**src/rtl/exec_sequencer_if.sv**
```systemverilog
// Control/handshake bundle between the exec sequencer and the datapath/memories.
// master = sequencer side, slave = datapath side.
interface exec_sequencer_if;
    logic [6:0] opcode_i;
    logic       Cnd_i;
    logic       imem_ready_i;
    logic       dmem_ready_i;
    logic       imem_req_o;
    logic       ir_we_o;
    logic       set_cc_o;
    logic       dmem_req_o;
    logic       dmem_we_o;
    logic       rf_we_o;
    logic       pc_we_o;
    logic [1:0] pc_sel_o;
    logic [2:0] state_o;
    logic       halted_o;
    logic [1:0] trap_cause_o;

    modport master (
        input  opcode_i, Cnd_i, imem_ready_i, dmem_ready_i,
        output imem_req_o, ir_we_o, set_cc_o, dmem_req_o, dmem_we_o,
               rf_we_o, pc_we_o, pc_sel_o, state_o, halted_o, trap_cause_o
    );

    modport slave (
        output opcode_i, Cnd_i, imem_ready_i, dmem_ready_i,
        input  imem_req_o, ir_we_o, set_cc_o, dmem_req_o, dmem_we_o,
               rf_we_o, pc_we_o, pc_sel_o, state_o, halted_o, trap_cause_o
    );
endinterface

```
**src/rtl/exec_sequencer.sv**
```systemverilog
// Multi-cycle fetch/decode/exec/mem/wb control FSM for the single-issue RISC-V datapath.
// Optional memory-handshake watchdog enabled by defining SEQ_TIMEOUT_EN.
module exec_sequencer #(
    parameter int unsigned TIMEOUT_CYCLES = 255
) (
    input logic              clk_i,
    input logic              rst_i,
    exec_sequencer_if.master bus
);
    localparam int unsigned OPC_W   = 7;
    localparam int unsigned SEL_W   = 2;
    localparam int unsigned CAUSE_W = 2;

    localparam logic [OPC_W-1:0] OPC_LOAD   = 7'b0000011;
    localparam logic [OPC_W-1:0] OPC_STORE  = 7'b0100011;
    localparam logic [OPC_W-1:0] OPC_BRANCH = 7'b1100011;
    localparam logic [OPC_W-1:0] OPC_JAL    = 7'b1101111;
    localparam logic [OPC_W-1:0] OPC_JALR   = 7'b1100111;
    localparam logic [OPC_W-1:0] OPC_OP     = 7'b0110011;
    localparam logic [OPC_W-1:0] OPC_OP_IMM = 7'b0010011;
    localparam logic [OPC_W-1:0] OPC_LUI    = 7'b0110111;
    localparam logic [OPC_W-1:0] OPC_AUIPC  = 7'b0010111;
    localparam logic [OPC_W-1:0] OPC_SYSTEM = 7'b1110011;

    localparam logic [SEL_W-1:0] SEL_PC4  = 2'b00;
    localparam logic [SEL_W-1:0] SEL_VALE = 2'b01;
    localparam logic [SEL_W-1:0] SEL_JALR = 2'b10;

    localparam logic [CAUSE_W-1:0] CAUSE_NONE    = 2'b00;
    localparam logic [CAUSE_W-1:0] CAUSE_ILLEGAL = 2'b01;
    localparam logic [CAUSE_W-1:0] CAUSE_TIMEOUT = 2'b10;

    typedef enum logic [2:0] {
        S_FETCH  = 3'd0,
        S_DECODE = 3'd1,
        S_EXEC   = 3'd2,
        S_MEM    = 3'd3,
        S_WB     = 3'd4,
        S_HALT   = 3'd5,
        S_TRAP   = 3'd6
    } state_t;

    // A zero watchdog limit would give a zero-width counter.
    if (TIMEOUT_CYCLES == 0) begin : g_bad_timeout
        $error("exec_sequencer: TIMEOUT_CYCLES must be non-zero");
    end

    state_t               state_q, state_d;
    logic [OPC_W-1:0]     op_q, op_d;
    logic [CAUSE_W-1:0]   cause_q, cause_d;
    logic                 legal_c;
    logic                 waiting_c;
    logic                 timeout_c;

    logic                 imem_req_c;
    logic                 ir_we_c;
    logic                 set_cc_c;
    logic                 dmem_req_c;
    logic                 dmem_we_c;
    logic                 rf_we_c;
    logic                 pc_we_c;
    logic [SEL_W-1:0]     pc_sel_c;

    // Opcode legality on the live instruction-register field.
    always_comb begin
        legal_c = 1'b0;
        case (bus.opcode_i)
            OPC_LOAD, OPC_STORE, OPC_BRANCH, OPC_JAL, OPC_JALR,
            OPC_OP, OPC_OP_IMM, OPC_LUI, OPC_AUIPC, OPC_SYSTEM: legal_c = 1'b1;
            default:                                            legal_c = 1'b0;
        endcase
    end

    assign waiting_c = ((state_q == S_FETCH) && !bus.imem_ready_i) ||
                       ((state_q == S_MEM)   && !bus.dmem_ready_i);

`ifdef SEQ_TIMEOUT_EN
    localparam int unsigned CNT_W = $clog2(TIMEOUT_CYCLES + 1);

    logic [CNT_W-1:0] cnt_q, cnt_d;

    // Trap on the wait cycle that brings the count to TIMEOUT_CYCLES.
    assign timeout_c = waiting_c && (cnt_q == CNT_W'(TIMEOUT_CYCLES - 1));

    always_comb begin
        cnt_d = cnt_q;
        if (state_d != state_q) begin
            cnt_d = '0;
        end else if (waiting_c) begin
            cnt_d = cnt_q + CNT_W'(1);
        end
    end

    always_ff @(posedge clk_i or posedge rst_i) begin
        if (rst_i) begin
            cnt_q <= '0;
        end else begin
            cnt_q <= cnt_d;
        end
    end
`else
    assign timeout_c = 1'b0;
`endif

    always_ff @(posedge clk_i or posedge rst_i) begin
        if (rst_i) begin
            state_q <= S_FETCH;
            op_q    <= '0;
            cause_q <= CAUSE_NONE;
        end else begin
            state_q <= state_d;
            op_q    <= op_d;
            cause_q <= cause_d;
        end
    end

    // Next-state and strobe decode; later states look only at the latched op_q.
    always_comb begin
        state_d    = state_q;
        op_d       = op_q;
        cause_d    = cause_q;
        imem_req_c = 1'b0;
        ir_we_c    = 1'b0;
        set_cc_c   = 1'b0;
        dmem_req_c = 1'b0;
        dmem_we_c  = 1'b0;
        rf_we_c    = 1'b0;
        pc_we_c    = 1'b0;
        pc_sel_c   = SEL_PC4;

        case (state_q)
            S_FETCH: begin
                imem_req_c = 1'b1;
                if (bus.imem_ready_i) begin
                    ir_we_c = 1'b1;
                    state_d = S_DECODE;
                end else if (timeout_c) begin
                    state_d = S_TRAP;
                    cause_d = CAUSE_TIMEOUT;
                end
            end

            S_DECODE: begin
                op_d = bus.opcode_i;
                if (!legal_c) begin
                    state_d = S_TRAP;
                    cause_d = CAUSE_ILLEGAL;
                end else if (bus.opcode_i == OPC_SYSTEM) begin
                    state_d = S_HALT;
                end else begin
                    state_d = S_EXEC;
                end
            end

            S_EXEC: begin
                set_cc_c = (op_q == OPC_BRANCH);
                if ((op_q == OPC_LOAD) || (op_q == OPC_STORE)) begin
                    state_d = S_MEM;
                end else if (op_q == OPC_BRANCH) begin
                    pc_we_c  = 1'b1;
                    pc_sel_c = bus.Cnd_i ? SEL_VALE : SEL_PC4;
                    state_d  = S_FETCH;
                end else begin
                    state_d = S_WB;
                end
            end

            S_MEM: begin
                dmem_req_c = 1'b1;
                dmem_we_c  = (op_q == OPC_STORE);
                if (bus.dmem_ready_i) begin
                    if (op_q == OPC_STORE) begin
                        pc_we_c = 1'b1;
                        state_d = S_FETCH;
                    end else begin
                        state_d = S_WB;
                    end
                end else if (timeout_c) begin
                    state_d = S_TRAP;
                    cause_d = CAUSE_TIMEOUT;
                end
            end

            S_WB: begin
                rf_we_c = 1'b1;
                pc_we_c = 1'b1;
                if (op_q == OPC_JAL) begin
                    pc_sel_c = SEL_VALE;
                end else if (op_q == OPC_JALR) begin
                    pc_sel_c = SEL_JALR;
                end
                state_d = S_FETCH;
            end

            S_HALT, S_TRAP: begin
                state_d = state_q;
            end

            default: begin
                state_d = S_FETCH;
            end
        endcase
    end

    assign bus.imem_req_o   = imem_req_c;
    // While reset is held the FSM sits in FETCH; keep the IR write quiet.
    assign bus.ir_we_o      = ir_we_c & ~rst_i;
    assign bus.set_cc_o     = set_cc_c;
    assign bus.dmem_req_o   = dmem_req_c;
    assign bus.dmem_we_o    = dmem_we_c;
    assign bus.rf_we_o      = rf_we_c;
    assign bus.pc_we_o      = pc_we_c;
    assign bus.pc_sel_o     = pc_sel_c;
    assign bus.state_o      = 3'(state_q);
    assign bus.halted_o     = (state_q == S_HALT);
    assign bus.trap_cause_o = cause_q;
endmodule
```
**src/flat_wrapper.sv**
```systemverilog
// flat-port wrapper written by rule: the top's interface ports become plain ports
module exec_sequencer_flat 
#(
    parameter int unsigned TIMEOUT_CYCLES = 255
)
  (clk_i, rst_i, bus_opcode_i, bus_Cnd_i, bus_imem_ready_i, bus_dmem_ready_i, bus_imem_req_o, bus_ir_we_o, bus_set_cc_o, bus_dmem_req_o, bus_dmem_we_o, bus_rf_we_o, bus_pc_we_o, bus_pc_sel_o, bus_state_o, bus_halted_o, bus_trap_cause_o);
  exec_sequencer_if bus_i ();
  input logic clk_i;
  input logic rst_i;
  input wire logic [$bits(bus_i.opcode_i)-1:0] bus_opcode_i;
  input wire logic [$bits(bus_i.Cnd_i)-1:0] bus_Cnd_i;
  input wire logic [$bits(bus_i.imem_ready_i)-1:0] bus_imem_ready_i;
  input wire logic [$bits(bus_i.dmem_ready_i)-1:0] bus_dmem_ready_i;
  output wire logic [$bits(bus_i.imem_req_o)-1:0] bus_imem_req_o;
  output wire logic [$bits(bus_i.ir_we_o)-1:0] bus_ir_we_o;
  output wire logic [$bits(bus_i.set_cc_o)-1:0] bus_set_cc_o;
  output wire logic [$bits(bus_i.dmem_req_o)-1:0] bus_dmem_req_o;
  output wire logic [$bits(bus_i.dmem_we_o)-1:0] bus_dmem_we_o;
  output wire logic [$bits(bus_i.rf_we_o)-1:0] bus_rf_we_o;
  output wire logic [$bits(bus_i.pc_we_o)-1:0] bus_pc_we_o;
  output wire logic [$bits(bus_i.pc_sel_o)-1:0] bus_pc_sel_o;
  output wire logic [$bits(bus_i.state_o)-1:0] bus_state_o;
  output wire logic [$bits(bus_i.halted_o)-1:0] bus_halted_o;
  output wire logic [$bits(bus_i.trap_cause_o)-1:0] bus_trap_cause_o;
  assign bus_i.opcode_i = bus_opcode_i;
  assign bus_i.Cnd_i = bus_Cnd_i;
  assign bus_i.imem_ready_i = bus_imem_ready_i;
  assign bus_i.dmem_ready_i = bus_dmem_ready_i;
  assign bus_imem_req_o = bus_i.imem_req_o;
  assign bus_ir_we_o = bus_i.ir_we_o;
  assign bus_set_cc_o = bus_i.set_cc_o;
  assign bus_dmem_req_o = bus_i.dmem_req_o;
  assign bus_dmem_we_o = bus_i.dmem_we_o;
  assign bus_rf_we_o = bus_i.rf_we_o;
  assign bus_pc_we_o = bus_i.pc_we_o;
  assign bus_pc_sel_o = bus_i.pc_sel_o;
  assign bus_state_o = bus_i.state_o;
  assign bus_halted_o = bus_i.halted_o;
  assign bus_trap_cause_o = bus_i.trap_cause_o;
  exec_sequencer #(.TIMEOUT_CYCLES(TIMEOUT_CYCLES)) u_core (.clk_i(clk_i), .rst_i(rst_i), .bus(bus_i));
endmodule
```
**config.mk**
```make
export PLATFORM = asap7
export DESIGN_NAME = exec_sequencer_flat
export DESIGN_NICKNAME = d
export VERILOG_FILES = /design/src/rtl/exec_sequencer_if.sv /design/src/rtl/exec_sequencer.sv /design/src/flat_wrapper.sv
export SDC_FILE = /design/constraint.sdc
export NUM_CORES = 1
export LEC_CHECK = 0
export ABC_AREA = 1
export BUFFER_PORTS_ARGS = -buffer_cell BUFx4_ASAP7_75t_R
export CAP_MARGIN = 10
export CORE_MARGIN = 1.2
export CORE_UTILIZATION = 53
export CORNER = BC
export DETAILED_ROUTE_END_ITERATION = 10
export PLACE_DENSITY = 0.79
export RECOVER_POWER = 25
export SLEW_MARGIN = 10
export SYNTH_ARGS = -nofsm -noshare
export SYNTH_HDL_FRONTEND = slang
export SYNTH_SLANG_ARGS = --single-unit
```
**constraint.sdc**
```tcl
# times in ps, capacitances in fF
create_clock -name clk_i -period 227 [get_ports clk_i]
set_input_delay 11.35 -clock clk_i [delete_from_list [all_inputs] [get_ports clk_i]]
set_output_delay 11.35 -clock clk_i [all_outputs]
set_load 0.5 [all_outputs]
```
Word level (Yosys, flattened, before mapping)
Index checks and enable logic that the tools add are counted.

Reductions and logical operators: 6. Multiplexer cells: 27. Bitwise logic cells: 4. Eq/ne operators: 23.

Operator list (count): == test 7 bit, second input constant (7); == test 7 x 6 -> 1 bit, second input constant (4); 2-to-1 mux 3 bit (7); one-hot mux 3 bit (5 select lines) (1); == test 7 x 2 -> 1 bit, second input constant (2); == test 7 x 5 -> 1 bit, second input constant (2); 2-to-1 mux 1 bit (13); OR reduction 10 bit (1); == test 3 bit, second input constant (3); 2-to-1 mux 2 bit (4); == test 3 x 2 -> 1 bit, second input constant (2); != test 2 bit, second input constant (2); one-hot mux 2 bit (2 select lines) (1); == test 3 x 1 -> 1 bit, second input constant (1); logical NOT 3 bit (1); NOT 1 bit (3); one-hot mux 1 bit (3 select lines) (1); AND reduction 3 bit (1); AND reduction 2 bit (1); OR reduction 2 bit (1); bitwise AND 1 bit (1); logical OR 1 bit (1).

Input bits: 12. Bits in registers: 11.

Logic depth before layout (Yosys ltp)
Gate-level depths: netlist of the first run.

Depth in word-level cells: 5. Gate-level depth with buffers: 7.

Worst setup path after synthesis of the first run
OpenSTA, ideal clock, no wires.

Path kind: flip-flop to flip-flop. Start: register u_core.state_q[0] (netlist: u_core.bus.state_o[0]). End: register u_core.state_q[0] (netlist: u_core.bus.state_o[0]). Data arrival time: 152.0 ps. Clock period less this slack: 167.0 ps. Data required time: 212.0 ps. Setup slack: 60.0 ps. Cell stages (with the launch flop): 7. Path buffers: 0. Path through: DFFASRHQNx1 > NOR2x1 > INVx1 > NAND3x1 > NAND3x1 > NOR2x2 > AOI21x1.

Longest elaborated chain between the ends: 4. Elaborated cells between the ends (all ways): 12.

Ends and longest elaborated chain: from (decl) (RTL line exec_sequencer.sv:48) `state_t state_q, state_d;`; from (signal assigned) (RTL line exec_sequencer.sv:111) `state_q <= state_d;`; parallel branches: the longest is 4 deep, another holds one-hot mux 3 bit (5 select lines).

Several ways; the timed one is not identified. A chain may end at the register's enable or synchronous reset.

Worst setup path after layout of the first run
Start: register u_core.state_q[0] (netlist: u_core.bus.state_o[0]). End: output port bus_pc_sel_o[0].

Longest elaborated chain between the ends: 2. Elaborated cells between the ends (all ways): 3.

Ends and longest elaborated chain: == test 3 bit or == test 3 x 2 -> 1 bit (tied branches) (RTL line exec_sequencer.sv:131) `case (state_q)`; one-hot mux 2 bit (2 select lines) * (RTL line exec_sequencer.sv:131); to (decl) (RTL line flat_wrapper.sv:21) `output wire logic [$bits(bus_i.pc_sel_o)-1:0] bus_pc_sel_o;`.

Every way passes the cells marked *; elsewhere a longest branch is shown, timed or not.

==> metrics, run 1 <==
post-route ant nets=0; synth unique cells=24; Top FF cell, synth=DFFASRHQNx1; #FFs+latches synth=11; RSZ-0062 raised after global routing=no; cell taking the most area after synthesis=DFFASRHQNx1; FFs w/ async S/R, synth=100%; synthesized area per cell=0.121 um2; critical path data required time=approximately 220 ps; area delta synth->final=29.5%; MaxCap Viol Count=0; top cells by count, synth=20 x NOR2x1, 16 x INVx1, 11 x DFFASRHQNx1, 11 x NAND2x1, 8 x AO21x1; final-report hold violation count=0; P_sw=33.8 uW; Syn Inst Count=111; Sequential Power Share=41.1%; hold crit path type=primary input to asynchronous set/reset pin; crit path time final=208 ps; Final Net Count=approximately 160; Fmax=4820 MHz; top post-synthesis cells by area=DFFASRHQNx1 31%, NOR2x1 13%, NAND2x1 7.1%, NAND3x1 5.9%, AO21x1 5.2%; Final setup viols=0; Synthesis Warnings=1; Worst Max-Slew Pin Slew=69.2 ps; GRT overflow=0; crit start category=flop; leakage=10.7 nW; PD cells=6330 mW/mm2; Avg Vias per Cell=5.17; Clk Latency, worst-skew pair=29 ps; clock sinks=11; PnR worst setup slack=roughly 19 ps; clock power share=a little over two fifths; Switching Share=30.6%; Comb pwr share=approximately 16%; max incr delay on CP=66 ps; core area=24.1 um2; total wire length=214 um; WL/cell=1.16 um; CTS max path bufs=2; Die ar.=approximately 55 um2; total track usage=about 4.9%; Clock transition at path regs=14 ps; CTS tree=done; Worst Setup End Kind=output pin; diode count=0; TritonCTS buffer count=3; Power Internal=76.8 uW; critical path cell sequence=NAND2x2 > NOR2x1 > NAND2x2 > INVx3 > AO21x1 > BUFx4; drt pass-1 iters=2; post-route clock period utilization=91.4%; setup TNS=0 ps; post-placement cell count=179; Worst Path Buf+Inv=2; M3 WL post-DR=between 90 and 100 um; row cnt=18; Max stage delay cell, worst path=DFFASRHQNx1; IO Port Bufs=25; vias post-DR=952; GPL Wtd Cong=roughly 0.46; Clock Tree Root=BUFx2; first-pass GRT wire length=363 um; Die Wd=between 7 and 8 um; sequential-to-total area share from yosys stat=30.9%; vias in the first global route=897; largest net degree at the start of global routing=15; Crit Path Max Fanout=5; wire length on M4=20 um; most numerous cell in the Yosys netlist=NOR2x1; CP delay by family, top=flip-flops; htree depth=1; Crit path arrival time=196 ps; relative max-transition margin=78.4%; pre-CTS setup slack=51.9 ps; status=completed; DRT iter0 DRCs=6; IO Pins=27; worst vdd ir=around 0.0023 V; M2 wire length=87 um; Initial Util=55.9%; Worst Skew=about 1.7 ps; Post CTS Setup Buffer Count=0; Slew Limit Fails=0; synthesized area=13.5 um2; most numerous cell on the critical path=NAND2x2; fin cells=184; Chip Height=7.44 um; post-synth top area share=between 30 and 40%; share of cells above drive strength 1=31.1%; DR DRC count=0; crit path kind=flop to output pin; R2R setup slack=51 ps; dpl hpwl=between 150 and 200 um
==> power by group through the flow <==
| stage | Combinational, mW | Clock, mW | Sequential (mW) |
|---|---|---|---|
| 2_1_floorplan | 0.00806 | 0 | 0.0467 |
| 3_3_place_gp | 0.0172 | 0 | 0.0467 |
| 3_5_place_dp | 0.0174 | 0 | 0.0467 |
| 4_1_cts | 0.0174 | 0.0478 | 0.0455 |
| 5_1_grt | 0.0187 | 0.0505 | 0.0454 |
| 6_report | 0.0177 | 0.0474 | 0.0455 |
==> worst paths after layout <==
path,from,end,cells past startpoint
max,u_core.bus.state_o[0]$_DFFE_PP0P_,bus_pc_sel_o[0],6
min,rst_i,u_core.bus.trap_cause_o[0]$_DFFE_PP0P_,2
max reg2reg,u_core.bus.state_o[0]$_DFFE_PP0P_,u_core.bus.state_o[0]$_DFFE_PP0P_,6
min reg2reg,u_core.bus.trap_cause_o[0]$_DFFE_PP0P_,u_core.bus.trap_cause_o[0]$_DFFE_PP0P_,1
max in group asynchronous,rst_i,u_core.op_q[3]$_DFFE_PP0P_,2
min in group clk_i,bus_opcode_i[3],u_core.op_q[3]$_DFFE_PP0P_,2
==> cell families after synthesis <==
family	after synthesis	share of synthesized area, %
other	2	0.649
and+or+nand+nor	55	42.7
buffers and inverters	24	11.1
AOI/OAI and AO/OA	19	14.6
DFF	11	30.9
==> repair_timing <==
item	in CTS	in global routing
resized for setup	0	0
endpoints found under the setup margin	0	0
hold buffers	0	1
endpoints found under the hold margin	0	1
==> registers in the layout, indices dropped and copies added (netlist names) <==
register / cells
u_core.bus.trap_cause_o: 1
u_core.op_q: 7
u_core.bus.state_o: 3
==> area by class of cell <==
class	count	area (um2)
multi-input cells	74	7.73
fillers	131	6.68
flip-flops and latches	11	4.17
repair buffers	27	2.71
well taps	36	1.05
inverters	20	0.991
tie cells	12	0.525
clock buffers	4	0.292
==> routing by layer <==
layer  GRT usage [%]  vias to the layer above  share of wire [%]
M7                 0                        -                  0
M1                 -                      405                  -
M3              8.99                       42                 44
M2              10.7                      494                 41
M6                 0                        0                  0
M5              2.60                        0                5.1
M4              2.03                       11                9.3
==> cell usage in the layout (no fill, tap or decap) <==
cell / n
AND2x2: 3
AND3x1: 6
AND3x4: 1
AND5x1: 1
AO21x1: 8
AOI21x1: 5
BUFx2: 5
BUFx3: 1
BUFx4: 25
DFFASRHQNx1: 11
INVx1: 16
INVx2: 2
INVx3: 1
INVx5: 1
NAND2x1: 11
NAND2x2: 4
NAND3x1: 5
NOR2x1: 20
NOR2x2: 2
NOR3x1: 1
OA21x2: 1
OAI21x1: 5
OR4x1: 1
TIEHIx1: 11
TIELOx1: 1
==> per-stage QoR <==
step                utilization, %  total power, mW  hold WS (ps)  cell area (um2)
floorplan                        -           0.0548          12.0             13.9
global placement              70.8           0.0639          32.7             17.1
detailed placement            70.8           0.0641          32.7             17.1
CTS                           72.0            0.111         0.428             17.4
global route                  72.3            0.115       0.00407             17.5
finish                        72.3            0.111        0.0655             17.5
(Power assumes the default switching activity.)
==> inputs of run 2 (changes only) <==
--- a/config.mk
+++ b/config.mk
@@ -9,10 +9,10 @@
 export BUFFER_PORTS_ARGS = -buffer_cell BUFx4_ASAP7_75t_R
 export CAP_MARGIN = 10
 export CORE_MARGIN = 1.2
-export CORE_UTILIZATION = 53
+export CORE_UTILIZATION = 48
 export CORNER = BC
 export DETAILED_ROUTE_END_ITERATION = 10
-export PLACE_DENSITY = 0.79
+export PLACE_DENSITY = 0.76
 export RECOVER_POWER = 25
 export SLEW_MARGIN = 10
 export SYNTH_ARGS = -nofsm -noshare
==> constraint.sdc (replaced) <==
# times in ps, capacitances in fF
create_clock -name clk_i -period 180 [get_ports clk_i]
set_input_delay 9 -clock clk_i [delete_from_list [all_inputs] [get_ports clk_i]]
set_output_delay 9 -clock clk_i [all_outputs]
set_load 0.5 [all_outputs]
==> run 2 against run 1 <==
Compared with the run above:
- the run now ends with setup timing unresolved
- core utilization up 1.7 points
- sequential power rose by 26%
- combinational power is 46% higher
==> metrics, run 2 (same netlist as run 1, synthesis figures left out) <==
PnR worst setup slack=-4.78 ps; worst r2r path cells=7; commonest non-fill, non-tap cell in the layout=BUFx4; Final Instance Area=19.9 um2; core area=26.9 um2; post-placement cell count=roughly 180; Slew Limit Fails=0; row cnt=19; Die ar.=roughly 59 um2; htree depth=1; WL/cell=1.22 um; failing checks=setup timing; CP delay by family, top=simple AND/OR/NAND/NOR gates; pre-CTS setup slack=4.75 ps; drt pass-1 iters=3; GPL Wtd Cong=0.453; area delta synth->final=47.6%; Top reg by flops=u_core.op_q; vias in the first global route=~1100; Hold WS=10.3 ps; hold crit path type=primary input to asynchronous set/reset pin; crit path kind=flop to output pin; Final setup viols=2; MaxCap Viol Count=0; Worst Max-Slew Pin Slew=71.2 ps; Placed Area=17.4 um2; status=finished with violations; Clock transition at path regs=15 ps; IO Port Bufs=25; crit start category=flop; Max stage delay cell, worst path=DFFASRHQNx1; Worst Setup End Kind=output pin; IO Pins=27; worst reg2reg startpoint=u_core.bus.state_o[1]$_DFFE_PP0P_; Chip Height=7.70 um; commonest cells after routing, fill and taps aside=22 x BUFx4, 19 x BUFx3, 18 x NOR2x1; Reg2Reg Capture Point=u_core.bus.state_o[2]$_DFFE_PP0P_; max incr delay on CP=45 ps; critical path cell sequence=NOR2x1 > NAND2x2 > NOR2x1 > NAND2x2 > INVx3 > AO21x1 > BUFx4f; Avg Vias per Cell=~5; Worst Path Buf+Inv=2; crit path time final=185 ps; CTS max path bufs=2; critical path data required time=between 150 and 200 ps; total track usage=under 10%; R2R setup slack=slightly above 7 ps; leakage=13.8 nW; post-route clock period utilization=103%; Clock Tree Root=BUFx2; Initial Util=50.2%; Worst Skew=1.63 ps; Crit Path Max Fanout=3; total wire length=roughly 260 um; Die Wd=7.70 um; number of flip-flops in the largest register=7; Crit path arrival time=176 ps; TritonCTS buffer count=3; relative max-transition margin=between 70 and 80%; PD cells=between 7000 and 8000 mW/mm2; worst vdd ir=0.00497 V; vias post-DR=1072; FILL cells=156; largest net degree at the start of global routing=15; Clk Latency, worst-skew pair=about 29 ps; DR DRC count=0; diode count=0; first-pass GRT wire length=440 um; share of cells above drive strength 1=43.1%; dpl hpwl=204 um; Final Net Count=187; Fmax=approximately 5400 MHz; GRT overflow=0; post-route ant nets=0; CTS tree=done; clock sinks=11; fin cells=212; RSZ-0062 raised after global routing=yes; DRT iter0 DRCs=17; final-report hold violation count=0
-- run 2: report_power, final --
part | switching (mW) | internal [mW]
sequential | 0 | 0.0573
clock | 0.0307 | 0.0295
combinational | 0.0134 | 0.0125
total | 0.0441 | 0.0993
-- run 2: final cells by class --
cell class / count / area [um2] / share of cell area [%]
tap: 38 / 1.11 / 5.57
inverter: 20 / 0.991 / 4.98
clock buffer: 4 / 0.292 / 1.47
multi-input combinational: 74 / 7.86 / 39.5
sequential: 11 / 4.17 / 21.0
timing repair buffer: 53 / 4.96 / 24.9
tie: 12 / 0.525 / 2.64
-- run 2: what timing repair did --
| action | 4_1_cts | 5_1_grt |
|---|---|---|
| resized for setup | 4 | 3 |
| pin swaps | 10 | 9 |
| setup buffers | 13 | 3 |
| hold buffers | 8 | 0 |
| hold endpoints to repair | 13 | 0 |
| endpoints found under the setup margin | 6 | 14 |
-- run 2: how the worst max path moves through the flow --
stage / start / end / slack, ps / cells past startpoint
4_1_cts: u_core.op_q[4]$_DFFE_PP0P_ / bus_pc_sel_o[0] / -6 / 8
3_3_place_gp: u_core.bus.state_o[0]$_DFFE_PP0P_ / u_core.bus.state_o[0]$_DFFE_PP0P_ / 9 / 6
2_1_floorplan: u_core.bus.state_o[0]$_DFFE_PP0P_ / u_core.bus.state_o[0]$_DFFE_PP0P_ / 13 / 6
6_report: u_core.op_q[0]$_DFFE_PP0P_ / bus_pc_sel_o[0] / -5 / 7
5_1_grt: u_core.bus.state_o[0]$_DFFE_PP0P_ / bus_pc_sel_o[0] / -13 / 5
3_5_place_dp: u_core.bus.state_o[0]$_DFFE_PP0P_ / u_core.bus.state_o[0]$_DFFE_PP0P_ / 5 / 6
-- run 2: stage by stage --
stage	setup TNS (ps)	total power [mW]	util, %
finish	-6.85	0.143	74.1
global placement	0	0.0807	64.8
detailed placement	0	0.0809	64.8
CTS	-9.12	0.144	72.8
global route	-24.9	0.149	74.1
floorplan	0	0.0690	-
-- run 2: worst min-delay path: stages --
cell and delay, ps:
BUFx2 10, BUFx4 17, INVx1 29
-- run 2: routing by layer --
layer  vias to the layer above  global-route usage, %  wire (um)
M1                         457                      -          -
M2                         554                   12.0        100
M3                          45                   11.9        131
M4                          16                   1.41         14
M5                           0                   2.17         12
M6                           0                      0          0
M7                           -                      0          0
==> inputs of run 3 (changes only) <==
--- a/config.mk
+++ b/config.mk
@@ -14,6 +14,7 @@
 export DETAILED_ROUTE_END_ITERATION = 10
 export PLACE_DENSITY = 0.76
 export RECOVER_POWER = 25
+export SKIP_LAST_GASP = 1
 export SLEW_MARGIN = 10
 export SYNTH_ARGS = -nofsm -noshare
 export SYNTH_HDL_FRONTEND = slang
==> run 3 against run 2 <==
Compared with the run above:
- critical path depth is the same
- core utilization grew 0.11 points
- the run still ends with setup timing unresolved
- register-to-register slack is essentially flat
- maximum frequency grew 0.15%
- worst setup slack gained 0.27 ps
- critical path type unchanged
- final cell count is the same
- total power grew 0.11%
- sequential share of layout area is essentially flat
- clock power is essentially flat
==> metrics, run 3 (same netlist as run 1, synthesis figures left out) <==
worst vdd ir=0.00498 V; Clock transition at path regs=15 ps; leakage=13.9 nW; Slew Limit Fails=0; MaxCap Viol Count=0; Tot Pwr=144 uW; crit path kind=flop to output pin; R2R setup slack=7 ps; worst r2r path cells=7; share of cells above drive strength 1=43.1%; Worst Setup End Kind=output pin; crit path time final=185 ps; number of flip-flops in the largest register=7; Worst Skew=1.50 ps; Worst Max-Slew Pin Slew=72.1 ps; Crit Path Max Fanout=3; vias post-DR=1066; DRT iter0 DRCs=21; clock sinks=11; CTS tree=done; IO Pins=27; first-pass GRT wire length=around 440 um; IO Port Bufs=25; Fmax=5420 MHz; RSZ-0062 raised after global routing=yes; largest net degree at the start of global routing=15; DR DRC count=0; WL/cell=around 1.2 um; Final Instance Area=19.9 um2; Finished Core Util=between 70% and 80%; dpl hpwl=204 um; core area=around 27 um2; relative max-transition margin=between 70 and 80%; hold crit path type=primary input to asynchronous set/reset pin; post-route ant nets=0; Final setup viols=2; TritonCTS buffer count=3; PnR worst setup slack=-4.51 ps; Hold WS=10.2 ps; drt pass-1 iters=5; worst reg2reg startpoint=u_core.bus.state_o[1]$_DFFE_PP0P_; Final Net Count=187; crit start category=flop; Die ar.=59.3 um2; Crit path arrival time=176 ps; Chip Height=roughly 7.7 um; row cnt=19; area delta synth->final=47.8%; critical path data required time=171 ps; Top reg by flops=u_core.op_q; commonest non-fill, non-tap cell in the layout=BUFx4; Placed Area=17.4 um2; total wire length=261 um; post-route clock period utilization=103%; total track usage=5.68%; Clk Latency, worst-skew pair=29 ps; diode count=0; GPL Wtd Cong=0.453; Initial Util=50.2%; commonest cells after routing, fill and taps aside=22 x BUFx4, 19 x BUFx3, 18 x NOR2x1; vias in the first global route=1056; GRT overflow=0; PD cells=approximately 7200 mW/mm2; setup TNS=-6.97 ps; Reg2Reg Capture Point=u_core.bus.state_o[2]$_DFFE_PP0P_; htree depth=1; Die Wd=7.70 um; failing checks=setup timing; Clock Tree Root=BUFx2; CTS max path bufs=2; Avg Vias per Cell=5.03; final-report hold violation count=0; status=finished with violations
[run 3: metal layers]
metal  vias up  global-route usage (%)  wire length, um
M2         552                    12.0              102
M7           -                       0                0
M6           0                       0                0
M3          41                    11.9              133
M5           0                    2.17               12
M1         457                       -                -
M4          16                    1.41               12
[run 3: how the worst max path moves through the flow]
stage	from	endpoint	slack (ps)	cells after the start
4_1_cts	u_core.op_q[4]$_DFFE_PP0P_	bus_pc_sel_o[0]	-6	8
3_3_place_gp	u_core.bus.state_o[0]$_DFFE_PP0P_	u_core.bus.state_o[0]$_DFFE_PP0P_	9	6
3_5_place_dp	u_core.bus.state_o[0]$_DFFE_PP0P_	u_core.bus.state_o[0]$_DFFE_PP0P_	5	6
6_report	u_core.op_q[1]$_DFFE_PP0P_	bus_pc_sel_o[0]	-5	7
5_1_grt	u_core.op_q[1]$_DFFE_PP0P_	bus_pc_sel_o[0]	-13	7
2_1_floorplan	u_core.bus.state_o[0]$_DFFE_PP0P_	u_core.bus.state_o[0]$_DFFE_PP0P_	13	6
[run 3: critical path: stages (launching register included)]
cell and delay, ps:
DFFASRHQNx1 45, NOR2x1 20, NAND2x2 15, NOR2x1 16, NAND2x2 14, INVx3 6, AO21x1 16, BUFx4f 13
[run 3: final cells by class]
type	count	area [um2]
clock buffers	4	0.292
tie cells	12	0.525
fillers	155	6.94
inverters	20	0.991
well taps	38	1.11
repair buffers	53	4.99
flip-flops and latches	11	4.17
multi-input cells	74	7.86
[run 3: timing repair]
action | CTS | global route
setup buffers | 13 | 3
setup endpoints to repair | 6 | 14
pin swaps | 10 | 8
hold buffers | 8 | 0
hold endpoints to repair | 13 | 0
gates resized for setup | 3 | 5
[run 3: report_power, final]
| part | internal [mW] | switching (mW) | total (mW) |
|---|---|---|---|
| Clock | 0.0295 | 0.0308 | 0.0603 |
| Sequential | 0.0573 | 0 | 0.0573 |
| Combinational | 0.0125 | 0.0134 | 0.0259 |
| Total | 0.0993 | 0.0443 | 0.144 |
[run 3: stage by stage]
stage               instances  setup WS (ps)
finish                    212          -4.51
floorplan                 121           13.0
detailed placement        184           4.75
global route              212          -12.8
global placement          184           9.15
CTS                       209          -5.58
